--- src/rtl/sdram_wb_arbiter_if.sv ---
// Bus bundle between the Wishbone requesters, the arbiter and the SDRAM controller user port.
// The arbiter uses the slave modport; the requester/controller side uses the master modport.
interface sdram_wb_arbiter_if #(
    parameter int NUM_PORTS = 2
);
    logic [NUM_PORTS*24-1:0] req_adr;
    logic [NUM_PORTS*16-1:0] req_dat_w;
    logic [NUM_PORTS*2-1:0]  req_sel;
    logic [NUM_PORTS-1:0]    req_we;
    logic [NUM_PORTS-1:0]    req_cyc;
    logic [NUM_PORTS-1:0]    req_stb;
    logic [15:0]             req_dat_r;
    logic [NUM_PORTS-1:0]    req_ack;
    logic [NUM_PORTS-1:0]    req_err;
    logic [23:0]             wb_adr;
    logic [15:0]             wb_dat_w;
    logic [1:0]              wb_sel;
    logic                    wb_we;
    logic                    wb_cyc;
    logic                    wb_stb;
    logic [15:0]             wb_dat_r;
    logic                    wb_ack;
    logic                    wb_err;
    logic [NUM_PORTS-1:0]    grant;
    logic [7:0]              timeout_cnt;

    modport slave (
        input  req_adr, req_dat_w, req_sel, req_we, req_cyc, req_stb,
        input  wb_dat_r, wb_ack, wb_err,
        output req_dat_r, req_ack, req_err,
        output wb_adr, wb_dat_w, wb_sel, wb_we, wb_cyc, wb_stb,
        output grant, timeout_cnt
    );

    modport master (
        output req_adr, req_dat_w, req_sel, req_we, req_cyc, req_stb,
        output wb_dat_r, wb_ack, wb_err,
        input  req_dat_r, req_ack, req_err,
        input  wb_adr, wb_dat_w, wb_sel, wb_we, wb_cyc, wb_stb,
        input  grant, timeout_cnt
    );
endinterface

--- src/rtl/sdram_wb_arbiter.sv ---
// Round-robin Wishbone classic arbiter in front of the single SDRAM controller user port,
// one outstanding transaction at a time, with a watchdog that ends hung cycles with err.
module sdram_wb_arbiter #(
    parameter int NUM_PORTS = 2,
    parameter int TIMEOUT_W = 10
) (
    input  logic                clk,
    input  logic                rst,
    input  logic                init_done,
    sdram_wb_arbiter_if.slave   bus
);
    localparam int PTR_W = (NUM_PORTS > 2) ? 2 : 1;

    typedef enum logic [1:0] {IDLE, ACTIVE, DONE} state_t;

    state_t                 r_state;
    logic [PTR_W-1:0]       r_ptr;
    logic [PTR_W-1:0]       r_gidx;
    logic [TIMEOUT_W-1:0]   r_wdog;
    logic [NUM_PORTS-1:0]   r_grant;
    logic [NUM_PORTS-1:0]   r_ack;
    logic [NUM_PORTS-1:0]   r_err;
    logic [15:0]            r_dat_r;
    logic [23:0]            r_wb_adr;
    logic [15:0]            r_wb_dat_w;
    logic [1:0]             r_wb_sel;
    logic                   r_wb_we;
    logic                   r_wb_cyc;
    logic [7:0]             r_tcnt;

    logic [23:0]            w_adr   [NUM_PORTS];
    logic [15:0]            w_dat_w [NUM_PORTS];
    logic [1:0]             w_sel   [NUM_PORTS];
    logic [NUM_PORTS-1:0]   w_cand;
    logic                   w_found;
    logic [PTR_W-1:0]       w_pick;
    logic [PTR_W-1:0]       w_idx;
    logic [TIMEOUT_W-1:0]   w_wdog_inc;
    logic                   w_cyc_g;

    genvar gi;
    generate
        for (gi = 0; gi < NUM_PORTS; gi++) begin : g_unpack
            assign w_adr[gi]   = bus.req_adr[gi*24 +: 24];
            assign w_dat_w[gi] = bus.req_dat_w[gi*16 +: 16];
            assign w_sel[gi]   = bus.req_sel[gi*2 +: 2];
        end
    endgenerate

    function automatic logic [PTR_W-1:0] wrap_idx(input logic [PTR_W-1:0] base, input int k);
        int s;
        s = int'(base) + k;
        if (s >= NUM_PORTS) s = s - NUM_PORTS;
        return PTR_W'(s);
    endfunction

    assign w_cand     = bus.req_cyc & bus.req_stb;
    assign w_wdog_inc = r_wdog + 1'b1;
    assign w_cyc_g    = bus.req_cyc[r_gidx];

    // First candidate at or after the pointer, wrapping around the port list.
    always_comb begin
        w_found = 1'b0;
        w_pick  = '0;
        w_idx   = '0;
        for (int k = 0; k < NUM_PORTS; k++) begin
            w_idx = wrap_idx(r_ptr, k);
            if (!w_found && w_cand[w_idx]) begin
                w_found = 1'b1;
                w_pick  = w_idx;
            end
        end
    end

    always_ff @(posedge clk or negedge rst) begin
        if (!rst) begin
            r_state    <= IDLE;
            r_ptr      <= '0;
            r_gidx     <= '0;
            r_wdog     <= '0;
            r_grant    <= '0;
            r_ack      <= '0;
            r_err      <= '0;
            r_dat_r    <= '0;
            r_wb_adr   <= '0;
            r_wb_dat_w <= '0;
            r_wb_sel   <= '0;
            r_wb_we    <= 1'b0;
            r_wb_cyc   <= 1'b0;
            r_tcnt     <= '0;
        end else begin
            r_ack <= '0;
            r_err <= '0;
            case (r_state)
                IDLE: begin
                    if (init_done && w_found) begin
                        r_wb_adr   <= w_adr[w_pick];
                        r_wb_dat_w <= w_dat_w[w_pick];
                        r_wb_sel   <= w_sel[w_pick];
                        r_wb_we    <= bus.req_we[w_pick];
                        r_wb_cyc   <= 1'b1;
                        r_gidx     <= w_pick;
                        r_grant    <= NUM_PORTS'(1) << w_pick;
                        r_wdog     <= '0;
                        r_state    <= ACTIVE;
                    end
                end
                ACTIVE: begin
                    r_wdog <= w_wdog_inc;
                    // An abandoned cycle swallows any late controller response.
                    if (!w_cyc_g) begin
                        r_wb_cyc <= 1'b0;
                        r_state  <= DONE;
                    end else if (bus.wb_err) begin
                        r_err    <= r_grant;
                        r_wb_cyc <= 1'b0;
                        r_state  <= DONE;
                    end else if (bus.wb_ack) begin
                        r_dat_r  <= bus.wb_dat_r;
                        r_ack    <= r_grant;
                        r_wb_cyc <= 1'b0;
                        r_state  <= DONE;
                    end else if (&w_wdog_inc) begin
                        r_err    <= r_grant;
                        r_wb_cyc <= 1'b0;
                        if (r_tcnt != 8'hFF) r_tcnt <= r_tcnt + 8'd1;
                        r_state  <= DONE;
                    end
                end
                DONE: begin
                    r_grant <= '0;
                    r_ptr   <= (r_gidx == PTR_W'(NUM_PORTS - 1)) ? '0 : r_gidx + 1'b1;
                    r_state <= IDLE;
                end
                default: r_state <= IDLE;
            endcase
        end
    end

    assign bus.req_dat_r   = r_dat_r;
    assign bus.req_ack     = r_ack;
    assign bus.req_err     = r_err;
    assign bus.wb_adr      = r_wb_adr;
    assign bus.wb_dat_w    = r_wb_dat_w;
    assign bus.wb_sel      = r_wb_sel;
    assign bus.wb_we       = r_wb_we;
    assign bus.wb_cyc      = r_wb_cyc;
    assign bus.wb_stb      = r_wb_cyc;
    assign bus.grant       = r_grant;
    assign bus.timeout_cnt = r_tcnt;
endmodule

--- src/flat_wrapper.sv ---
// flat-port wrapper written by rule: the top's interface ports become plain ports
module sdram_wb_arbiter_flat 
#(
    parameter int NUM_PORTS = 2,
    parameter int TIMEOUT_W = 10
)
  (clk, rst, init_done, bus_req_adr, bus_req_dat_w, bus_req_sel, bus_req_we, bus_req_cyc, bus_req_stb, bus_wb_dat_r, bus_wb_ack, bus_wb_err, bus_req_dat_r, bus_req_ack, bus_req_err, bus_wb_adr, bus_wb_dat_w, bus_wb_sel, bus_wb_we, bus_wb_cyc, bus_wb_stb, bus_grant, bus_timeout_cnt);
  sdram_wb_arbiter_if #(.NUM_PORTS(NUM_PORTS)) bus_i ();
  input  logic clk;
  input  logic rst;
  input  logic init_done;
  input wire logic [$bits(bus_i.req_adr)-1:0] bus_req_adr;
  input wire logic [$bits(bus_i.req_dat_w)-1:0] bus_req_dat_w;
  input wire logic [$bits(bus_i.req_sel)-1:0] bus_req_sel;
  input wire logic [$bits(bus_i.req_we)-1:0] bus_req_we;
  input wire logic [$bits(bus_i.req_cyc)-1:0] bus_req_cyc;
  input wire logic [$bits(bus_i.req_stb)-1:0] bus_req_stb;
  input wire logic [$bits(bus_i.wb_dat_r)-1:0] bus_wb_dat_r;
  input wire logic [$bits(bus_i.wb_ack)-1:0] bus_wb_ack;
  input wire logic [$bits(bus_i.wb_err)-1:0] bus_wb_err;
  output wire logic [$bits(bus_i.req_dat_r)-1:0] bus_req_dat_r;
  output wire logic [$bits(bus_i.req_ack)-1:0] bus_req_ack;
  output wire logic [$bits(bus_i.req_err)-1:0] bus_req_err;
  output wire logic [$bits(bus_i.wb_adr)-1:0] bus_wb_adr;
  output wire logic [$bits(bus_i.wb_dat_w)-1:0] bus_wb_dat_w;
  output wire logic [$bits(bus_i.wb_sel)-1:0] bus_wb_sel;
  output wire logic [$bits(bus_i.wb_we)-1:0] bus_wb_we;
  output wire logic [$bits(bus_i.wb_cyc)-1:0] bus_wb_cyc;
  output wire logic [$bits(bus_i.wb_stb)-1:0] bus_wb_stb;
  output wire logic [$bits(bus_i.grant)-1:0] bus_grant;
  output wire logic [$bits(bus_i.timeout_cnt)-1:0] bus_timeout_cnt;
  assign bus_i.req_adr = bus_req_adr;
  assign bus_i.req_dat_w = bus_req_dat_w;
  assign bus_i.req_sel = bus_req_sel;
  assign bus_i.req_we = bus_req_we;
  assign bus_i.req_cyc = bus_req_cyc;
  assign bus_i.req_stb = bus_req_stb;
  assign bus_i.wb_dat_r = bus_wb_dat_r;
  assign bus_i.wb_ack = bus_wb_ack;
  assign bus_i.wb_err = bus_wb_err;
  assign bus_req_dat_r = bus_i.req_dat_r;
  assign bus_req_ack = bus_i.req_ack;
  assign bus_req_err = bus_i.req_err;
  assign bus_wb_adr = bus_i.wb_adr;
  assign bus_wb_dat_w = bus_i.wb_dat_w;
  assign bus_wb_sel = bus_i.wb_sel;
  assign bus_wb_we = bus_i.wb_we;
  assign bus_wb_cyc = bus_i.wb_cyc;
  assign bus_wb_stb = bus_i.wb_stb;
  assign bus_grant = bus_i.grant;
  assign bus_timeout_cnt = bus_i.timeout_cnt;
  sdram_wb_arbiter #(.NUM_PORTS(NUM_PORTS), .TIMEOUT_W(TIMEOUT_W)) u_core (.clk(clk), .rst(rst), .init_done(init_done), .bus(bus_i));
endmodule
--- config.mk ---
export PLATFORM = ihp-sg13g2
export DESIGN_NAME = sdram_wb_arbiter_flat
export DESIGN_NICKNAME = d
export VERILOG_FILES = /design/src/rtl/sdram_wb_arbiter_if.sv /design/src/rtl/sdram_wb_arbiter.sv /design/src/flat_wrapper.sv
export SDC_FILE = /design/constraint.sdc
export NUM_CORES = 1
export LEC_CHECK = 0
export BUFFER_PORTS_ARGS = -buffer_cell sg13g2_buf_2
export CORE_MARGIN = 24
export CORE_UTILIZATION = 50
export CTS_BUF_LIST = sg13g2_buf_16
export DETAILED_ROUTE_END_ITERATION = 12
export PLACE_DENSITY = 0.83
export SYNTH_ARGS = -nofsm -noshare
export SYNTH_HDL_FRONTEND = slang
export SYNTH_SLANG_ARGS = --single-unit
--- constraint.sdc ---
create_clock -name clk -period 2.9 [get_ports clk]
set_clock_uncertainty 0.05 [all_clocks]
set_input_delay 0.145 -clock clk [delete_from_list [all_inputs] [get_ports clk]]
set_output_delay 0.145 -clock clk [all_outputs]
set_load 0.1 [all_outputs]
# [Word level (Yosys, flattened, before mapping)]
# Index checks and enable logic that the tools add are counted.
[classes] addsub=6 magnitude_cmp=7 eq_ne=5 shifts=1 muxes=49 bitwise_logic=4 n_reduce_logical=14
[ops] cell="2-to-1 mux 24 bit" count=3
[ops] cell="2-to-1 mux 16 bit" count=3
[ops] cell="2-to-1 mux 2 bit" count=18
[ops] cell="2-to-1 mux 1 bit" count=20
[ops] cell="case mux 10 bit (2 select lines)" count=1
[ops] cell="AND reduction 15 bit" count=1
[ops] cell="adder 10 x 1 -> 10 bit, second input constant" count=1
[ops] cell="2-to-1 mux 10 bit" count=1
[ops] cell="AND reduction 10 bit" count=1
[ops] cell="adder 8 x 1 -> 8 bit, second input constant" count=1
[ops] cell="less-than comparator 1 x 2 -> 1 bit, second input constant" count=4
[ops] cell="inequality test 8 bit, second input constant" count=1
[ops] cell="case mux 2 bit (2 select lines)" count=2
[ops] cell="AND reduction 2 bit" count=4
[ops] cell="inequality test 5 bit, second input constant" count=1
[ops] cell="greater-or-equal comparator 2 bit, second input constant" count=2
[ops] cell="AND reduction 4 bit" count=1
[ops] cell="nonzero test 2 bit" count=2
[ops] cell="AND reduction 3 bit" count=1
[ops] cell="adder 1 x 1 -> 2 bit, second input constant" count=1
[ops] cell="bitwise AND 2 bit" count=1
[ops] cell="== test 2 x 1 -> 1 bit, second input constant" count=1
[ops] cell="== test 2 bit, second input constant" count=1
[ops] cell="greater-or-equal comparator 1 x 2 -> 1 bit, second input constant" count=1
[ops] cell="10 further kinds" count=13
[totals] reg_bits=88 in_bits=111 out_inout_bits=75 elab_cells=100

# [Depth between registers and ports, before layout]
# Gate-level depths: netlist of the first run.
[logic_depth] depth_word=12 ltp_mapped=7 depth_no_buf=4

# [Least setup slack after synthesis of the first run]
# OpenSTA, ideal clock, no wires.
[synth_timing] path_type="flip-flop to flip-flop" start="register u_core.r_tcnt[0], in the netlist u_core.bus.timeout_cnt[0]" end="register u_core.r_tcnt[3], in the netlist u_core.bus.timeout_cnt[3]" setup_time_ns=0.138 t_arrival_ns=1.156 required_ns=2.712 slack_ns=1.556 stages_incl_launch_ff=5 n_path_buf=0 period_less_slack_ns=1.344 cell_sequence="dfrbpq_1 and4_1 a221oi_1 nand4_1 xnor2_1"
[synth_between] elab_chain_len=2 elab_cells_between_ends=3 cone_classes="add/sub (1); eq/ne (1); reduce/logical (1)"
[synth_lines] item="start: declaration" line_no="sdram_wb_arbiter.sv:29" source="logic [7:0] r_tcnt;"
[synth_lines] item="start signal: assignment" line_no="sdram_wb_arbiter.sv:126" source="if (r_tcnt != 8'hFF) r_tcnt <= r_tcnt + 8'd1;"
[synth_lines] item="branches (longest 2 deep; another with adder 8 x 1 -> 8 bit)"
# Parallel ways; which one is timed is not known.
# A chain may end at the register's enable or synchronous reset.

# [Worst setup path in the final report of the first run]
[layout_timing] start="register u_core.r_state[0]" end="register u_core.r_dat_r[14], in the netlist u_core.bus.req_dat_r[14]"
[layout_between] elab_chain_len=2
[layout_lines] item="start: declaration" line_no="sdram_wb_arbiter.sv:16" source="state_t r_state;"
[layout_lines] item="start signal: assignment" line_no="sdram_wb_arbiter.sv:77" source="r_state <= IDLE;"
[layout_lines] item="start signal: assignment" line_no="sdram_wb_arbiter.sv:105" source="r_state <= ACTIVE;"
[layout_lines] item="start signal: assignment" line_no="sdram_wb_arbiter.sv:113" source="r_state <= DONE;"
[layout_lines] item="== test 2 x 1 -> 1 bit" line_no="sdram_wb_arbiter.sv:94" source="case (r_state)"
[layout_lines] item="AND reduction 4 bit (no line)"
[layout_lines] item="end signal: assignment" line_no="sdram_wb_arbiter.sv:119" source="r_dat_r <= bus.wb_dat_r;"
[layout_lines] item="end: declaration" line_no="sdram_wb_arbiter.sv:23" source="logic [15:0] r_dat_r;"
# Every way passes these cells.

==> flow_summary_export.csv, run 1 <==
group,metric,value,unit
run_status,run_status,"finished, violations left",
run_status,violations,"max-fanout violations",
setup_path,startpoint_type,"flip-flop",
clocking,cts_max_level,4,
detailed_routing,via_count,3221,
setup_path,rrSetupSlack,1.18,ns
hold_path,hold_depth,2,
synthesis,yosysTopAreaCell,"dfrbpq_1",
grt,grt-ovfl-total,0,
synthesis,netlist_area,7500,µm²
setup_path,worst_setup_path_end_kind,"flip-flop",
placement,gp_congestion,0.592,
placement,port_buffers,185,
synthesis,synth_nets,442,
setup_path,crit_buf_inv,3,
placement,dp_hpwl,15000,µm
floorplanning,die_area,29100,µm²
clocking,cts.sinks,88,
floorplanning,coreArea,14300,µm²
setup_path,path_cells,"buf_1 -> nor2b_1 -> and2_1 -> nand3b_1 -> buf_1 -> buf_1 -> mux2_1",
synthesis,ys_ff_latch,88,
power,p_leak,0.351,µW
setup_path,crit_arrival,1.77,ns
setup_path,r2r_end,"u_core.bus.req_dat_r[14]",
synthesis,yosys.area.top_type_share,0.575,
synthesis,netlist_instances,331,
detailed_routing,drt_iter0_markers,158,
clocking,root_buffer,"buf_16",
hold_path,hold-path-endpoint,"u_core.bus.req_dat_r[3]",
setup_path,crit_fanout,8,
floorplanning,rows,31,
timing,rsz0062_at_grt,"no",
power,vdd_drop_max,0.00518,V
synthesis,synth_top_cells_by_count,"mux2_1, dfrbpq_1, o21ai_1, inv_1, nand2_1",
clocking,clk_pin_slew,0.02,ns
synthesis,synth.distinct_cells,27,
timing,period_share,0.595,
timing,maxSlewViolCount,0,
setup_path,cp_slowest_cell,"buf_1",
timing,worst_pin_slew,0.360,ns
timing,max_freq,0.580,GHz
finish,diodes,0,
power,p_per_area,492,nW/µm²
clocking,post-cts-setup-buffers,0,
clocking,cts_tree,"built",
timing,holdWs,0.0780,ns
timing,slew_headroom,0.857,
finish,utilization,0.706,
clocking,clock_latency,0.21,ns
placement,post-place-ws,1.22,ns
detailed_routing,wl,18200,µm
clocking,clock_path_buffers,2,
hold_path,hold_class,"in -> reg",
detailed_routing,vias_per_cell,5.74,
clocking,cts_buffers,17,
finish,fin_cells,561,
finish,drive_gt1_frac,0.364,
grt,grt_max_degree,17,
setup_path,critPathKind,"reg -> reg",
setup_path,cpPeakStageDelay,0.23,ns
synthesis,synthTopCellsByArea,"dfrbpq_1, mux2_1, o21ai_1",
synthesis,synth_warnings,1,
clocking,cts_resized,0,
floorplanning,pin_count,186,
grt,first_global_vias,3486,
setup_path,critPathMostFrequentCell,"buf_1",
detailed_routing,postRouteAntennaNets,0,
floorplanning,taps,0,
finish,nets,666,
floorplanning,die_h,170,µm
synthesis,yosysSeqAreaShare,0.575,
hold_path,hp-start,"bus_wb_dat_r[3]",
detailed_routing,wl_per_cell,32.4,µm
timing,fin_crit,1.72,ns
floorplanning,start_util,0.523,
setup_path,critical_path.top_delay_family,"buffers and inverters",
grt,antenna_found_initial,0,
synthesis,synth_area_per_cell,22.7,µm²
setup_path,r2r-start,"u_core.r_state[0]",
synthesis,synth_ff_type,"dfrbpq_1",
detailed_routing,drc_errors,0,
setup_path,worstRegToRegCells,7,
run,drv_cap,0,
floorplanning,die_w,170,µm
finish,syn_to_final_growth,35.0,%
synthesis,synth.most_common_cell,"mux2_1",
grt,grt.total_usage,0.0831,
placement,place_inst,536,
timing,final_hold_viol_count,0,
clocking,hold_buffers,0,
timing,tns,0,ns
detailed_routing,first_pass_iters,4,
grt,grt_pass1_wl,26400,µm
timing,setup_slack,1.18,ns
timing,drv_fanout,1,
timing,setup_violations,0,
setup_path,cp.required,2.94,ns
cells in the final DEF (no fill, tap or decap), drive strengths merged:
master    n
nand4     8
or4       1
nor4      2
o21ai    18
inv      24
nand3b    2
nand2    15
nand2b    5
and3      1
and2      5
or2       2
and4      5
a21o      1
nand3     6
nor2      7
a22oi     4
nor3      7
a21oi     7
buf     238
nor2b     1
mux2    108
a221oi    1
dfrbpq   88
xnor2     5
area by class of cell:
type / count / area (µm²)
Clock buffer: 17 / 771
Clock inverter: 8 / 43.5
Fill cell: 615 / 4220
Inverter: 16 / 88.9
Multi-Input combinational cell: 211 / 2970
Sequential cell: 88 / 4310
Timing Repair Buffer: 221 / 1940
worst reg2reg max path: cells and delay by family (launching register included):
kind,cells,stage delay [ns]
buffers and inverters,3,0.64
DFF,1,0.22
muxes,1,0.18
and+or+nand+nor,3,0.52
how the worst max path moves through the flow:
stage                               from                   endpoint  slack, ns  depth (start not counted)
2_1_floorplan  u_core.bus.timeout_cnt[0]  u_core.bus.timeout_cnt[3]       1.56                          4
3_3_place_gp           u_core.r_state[0]    u_core.bus.req_dat_r[9]       1.32                          7
3_5_place_dp           u_core.r_state[0]   u_core.bus.req_dat_r[14]       1.22                          7
4_1_cts                u_core.r_state[0]   u_core.bus.req_dat_r[14]       1.19                          7
5_1_grt                u_core.r_state[0]   u_core.bus.req_dat_r[11]       1.03                          7
6_report               u_core.r_state[0]   u_core.bus.req_dat_r[14]       1.18                          7
flip-flops by register name, summed over array words and instances (netlist names):
signal                  flops
u_core.bus.wb_we            1
u_core.r_gidx               1
u_core.bus.wb_adr          24
u_core.bus.wb_dat_w        16
u_core.bus.req_dat_r       16
u_core.bus.wb_cyc           1
u_core.bus.wb_sel           2
u_core.r_state              2
u_core.r_wdog              10
u_core.bus.req_ack          2
u_core.bus.grant            2
u_core.bus.timeout_cnt      8
u_core.bus.req_err          2
u_core.r_ptr                1
routing by layer:
metal	global-route usage	share of wire	vias up	wire length [µm]
Metal1	-	-	1707	-
Metal2	0.228	0.58	1468	10600
Metal3	0.116	0.40	46	7220
Metal4	0.000624	0.022	0	396
Metal5	0	0	-	0
where the power goes:
group | internal [µW] | switching [µW] | total [µW]
clock network | 853 | 370 | 1220
registers | 2050 | 126 | 2170
logic | 391 | 1190 | 1580
total | 3290 | 1680 | 4980
metrics by stage:
step | total power (µW) | instance area (µm²)
5_1_grt | 5130 | 10100
3_3_place_gp | 3740 | 9310
2_1_floorplan | 3380 | 7500
3_5_place_dp | 3770 | 9310
6_report | 4980 | 10100
4_1_cts | 5010 | 10100
kinds of logic (layout without fill, tap and decap cells):
logic type	Yosys count	count (layout)	synth area share
simple gates	67	67	0.0854
buf+inv	32	262	0.0293
flops	88	88	0.575
mux	108	108	0.261
xor+xnor	5	5	0.00968
compound gates	31	31	0.0397
Note: power is estimated with default switching activity, not from simulation.
==> run 2: changes to the inputs <==
- CORE_UTILIZATION: 50 -> 45
- PLACE_DENSITY: 0.83 -> 0.78
- clock period: 2.9 -> 1.5 ns (I/O delays scaled with it)
==> run 2 against run 1 <==
  * Combinational power increased by 96%
  * Clock power increased by 93%
  * Cell area rose by 3.1%
  * The run still ends with max-fanout violations unresolved
  * Via count grew 3.8%
  * Critical path depth down 2
  * Register-to-register slack got worse by 0.97 ns
  * Maximum frequency grew 33%
  * Die area up 7.9%
  * Clock-buffer cell count stayed put
  * Sequential power grew 94%
  * Global-route usage fell by 0.66 points
  * Highest routed layer unchanged
==> flow_summary_export.csv, run 2 (synthesis gave the netlist of run 1 again) <==
group,metric,value,unit
timing,setup_violations,0,
placement,place_inst,544,
timing,max_freq,0.770,GHz
detailed_routing,first_pass_iters,6,
floorplanning,coreArea,16000,µm²
power,p_clk_frac,0.244,
power,vdd_drop_max,0.0152,V
grt,first_global_vias,3588,
setup_path,crit_arrival,1.34,ns
power,combPwrFrac,0.321,
timing,maxSlewViolCount,0,
grt,grt-ovfl-total,0,
finish,final_common_cell,"buf_2",
finish,fin_cells,583,
power,swShare,0.338,
clocking,cts_tree,"built",
finish,diodes,0,
placement,place_area,9390,µm²
finish,largest_reg_flops,24,
power,p_leak,0.443,µW
power,power_frac_seq,0.435,
placement,port_buffers,185,
setup_path,worst_setup_path_end_kind,"flip-flop",
finish,final_area,10400,µm²
setup_path,cp.required,1.54,ns
floorplanning,start_util,0.467,
timing,fin_crit,1.30,ns
clocking,cts.sinks,88,
finish,utilization,0.650,
clocking,clock_path_buffers,2,
clocking,post-cts-setup-buffers,0,
finish,syn_to_final_growth,39.1,%
clocking,cts_max_level,4,
power,p_per_area,925,nW/µm²
finish,final.fill_count,750,
floorplanning,rows,33,
timing,final_hold_viol_count,0,
clocking,clock_latency,0.21,ns
finish,final_cell_mix,"buf_2, mux2_1, dfrbpq_1",
finish,multi_input_area,2970,µm²
power,p_int,6390,µW
clocking,cts_buffers,17,
run_status,run_status,"finished, violations left",
detailed_routing,via_count,3344,
grt,antenna_found_initial,0,
timing,slew_headroom,0.868,
grt,grt.total_usage,0.0765,
setup_path,critPathKind,"reg -> reg",
detailed_routing,wl,18400,µm
finish,drive_gt1_frac,0.358,
clocking,root_buffer,"buf_16",
finish,nets,688,
setup_path,crit_fanout,8,
detailed_routing,drt_iter0_markers,206,
clocking,clk_pin_slew,0.02,ns
detailed_routing,wl_per_cell,31.5,µm
placement,dp_hpwl,15000,µm
power,p_switching,3260,µW
timing,period_share,0.866,
timing,drv_fanout,1,
floorplanning,taps,0,
floorplanning,die_w,177,µm
hold_path,hold_class,"in -> reg",
floorplanning,die_h,177,µm
detailed_routing,postRouteAntennaNets,0,
setup_path,startpoint_type,"flip-flop",
detailed_routing,drc_errors,0,
placement,gp_congestion,0.608,
detailed_routing,vias_per_cell,5.74,
timing,worst_pin_slew,0.330,ns
timing,tns,0,ns
floorplanning,die_area,31400,µm²
floorplanning,pin_count,186,
finish,regArea,4310,µm²
grt,grt_max_degree,17,
timing,rsz0062_at_grt,"no",
grt,grt_pass1_wl,26400,µm
run_status,violations,"max-fanout violations",
run,drv_cap,0,
==> run 2: final timing paths <==
check                                           from                   endpoint  slack (ns)  cells past startpoint
setup / recovery                   u_core.r_state[0]   u_core.bus.req_dat_r[15]        0.20                      5
hold / removal                      bus_wb_dat_r[14]   u_core.bus.req_dat_r[14]        0.02                      2
setup reg to reg                   u_core.r_state[0]   u_core.bus.req_dat_r[15]        0.20                      5
hold reg to reg            u_core.bus.timeout_cnt[3]  u_core.bus.timeout_cnt[3]        0.25                      1
max in group asynchronous                        rst           u_core.r_wdog[1]        0.88                      3
min in group asynchronous                        rst      u_core.bus.wb_adr[15]        0.03                      1
==> run 2: power by group through the flow <==
| stage | combinational (µW) | clock (µW) | sequential, µW |
|---|---|---|---|
| final | 3100 | 2360 | 4200 |
| after global routing | 3210 | 2470 | 4250 |
| after CTS | 3100 | 2390 | 4200 |
| after detailed placement | 3080 | 0 | 4210 |
| after global placement | 3050 | 0 | 4200 |
| after floorplan | 572 | 0 | 5950 |
==> run 2: final cells by class <==
class	instances	share of cell area
inverters	16	0.00852
clock buffers	17	0.0739
clock inverters	8	0.00417
multi-input cells	211	0.285
flip-flops and latches	88	0.413
repair buffers	243	0.216
==> run 2: per-layer routing <==
| layer | wire length (µm) | track usage |
|---|---|---|
| Metal3 | 7370 | 0.110 |
| Metal2 | 10700 | 0.207 |
| Metal4 | 328 | 0 |
| Metal5 | 0 | 0 |
==> run 2: repair_timing <==
item / 4_1_cts / 5_1_grt
hold buffers: 8 / 6
gates resized for setup: 0 / 0
hold endpoints to repair: 8 / 6
endpoints found under the setup margin: 0 / 0
==> run 2: worst max-delay path: stages, from the launching register on <==
cell      delay [ns]
dfrbpq_1        0.22
nor2b_1         0.18
and2_1          0.15
nand3b_1        0.16
buf_1           0.23
mux2_1          0.19
==> run 2: stage by stage <==
step / setup WS (ns) / power (µW) / hold slack [ns]
after floorplan: 0.156 / 6530 / 0.122
after global placement: 0.254 / 7250 / 0.220
after detailed placement: 0.204 / 7290 / 0.220
after CTS: 0.193 / 9690 / 0.000604
after global routing: 0.0886 / 9920 / 0.000425
final: 0.201 / 9650 / 0.0162
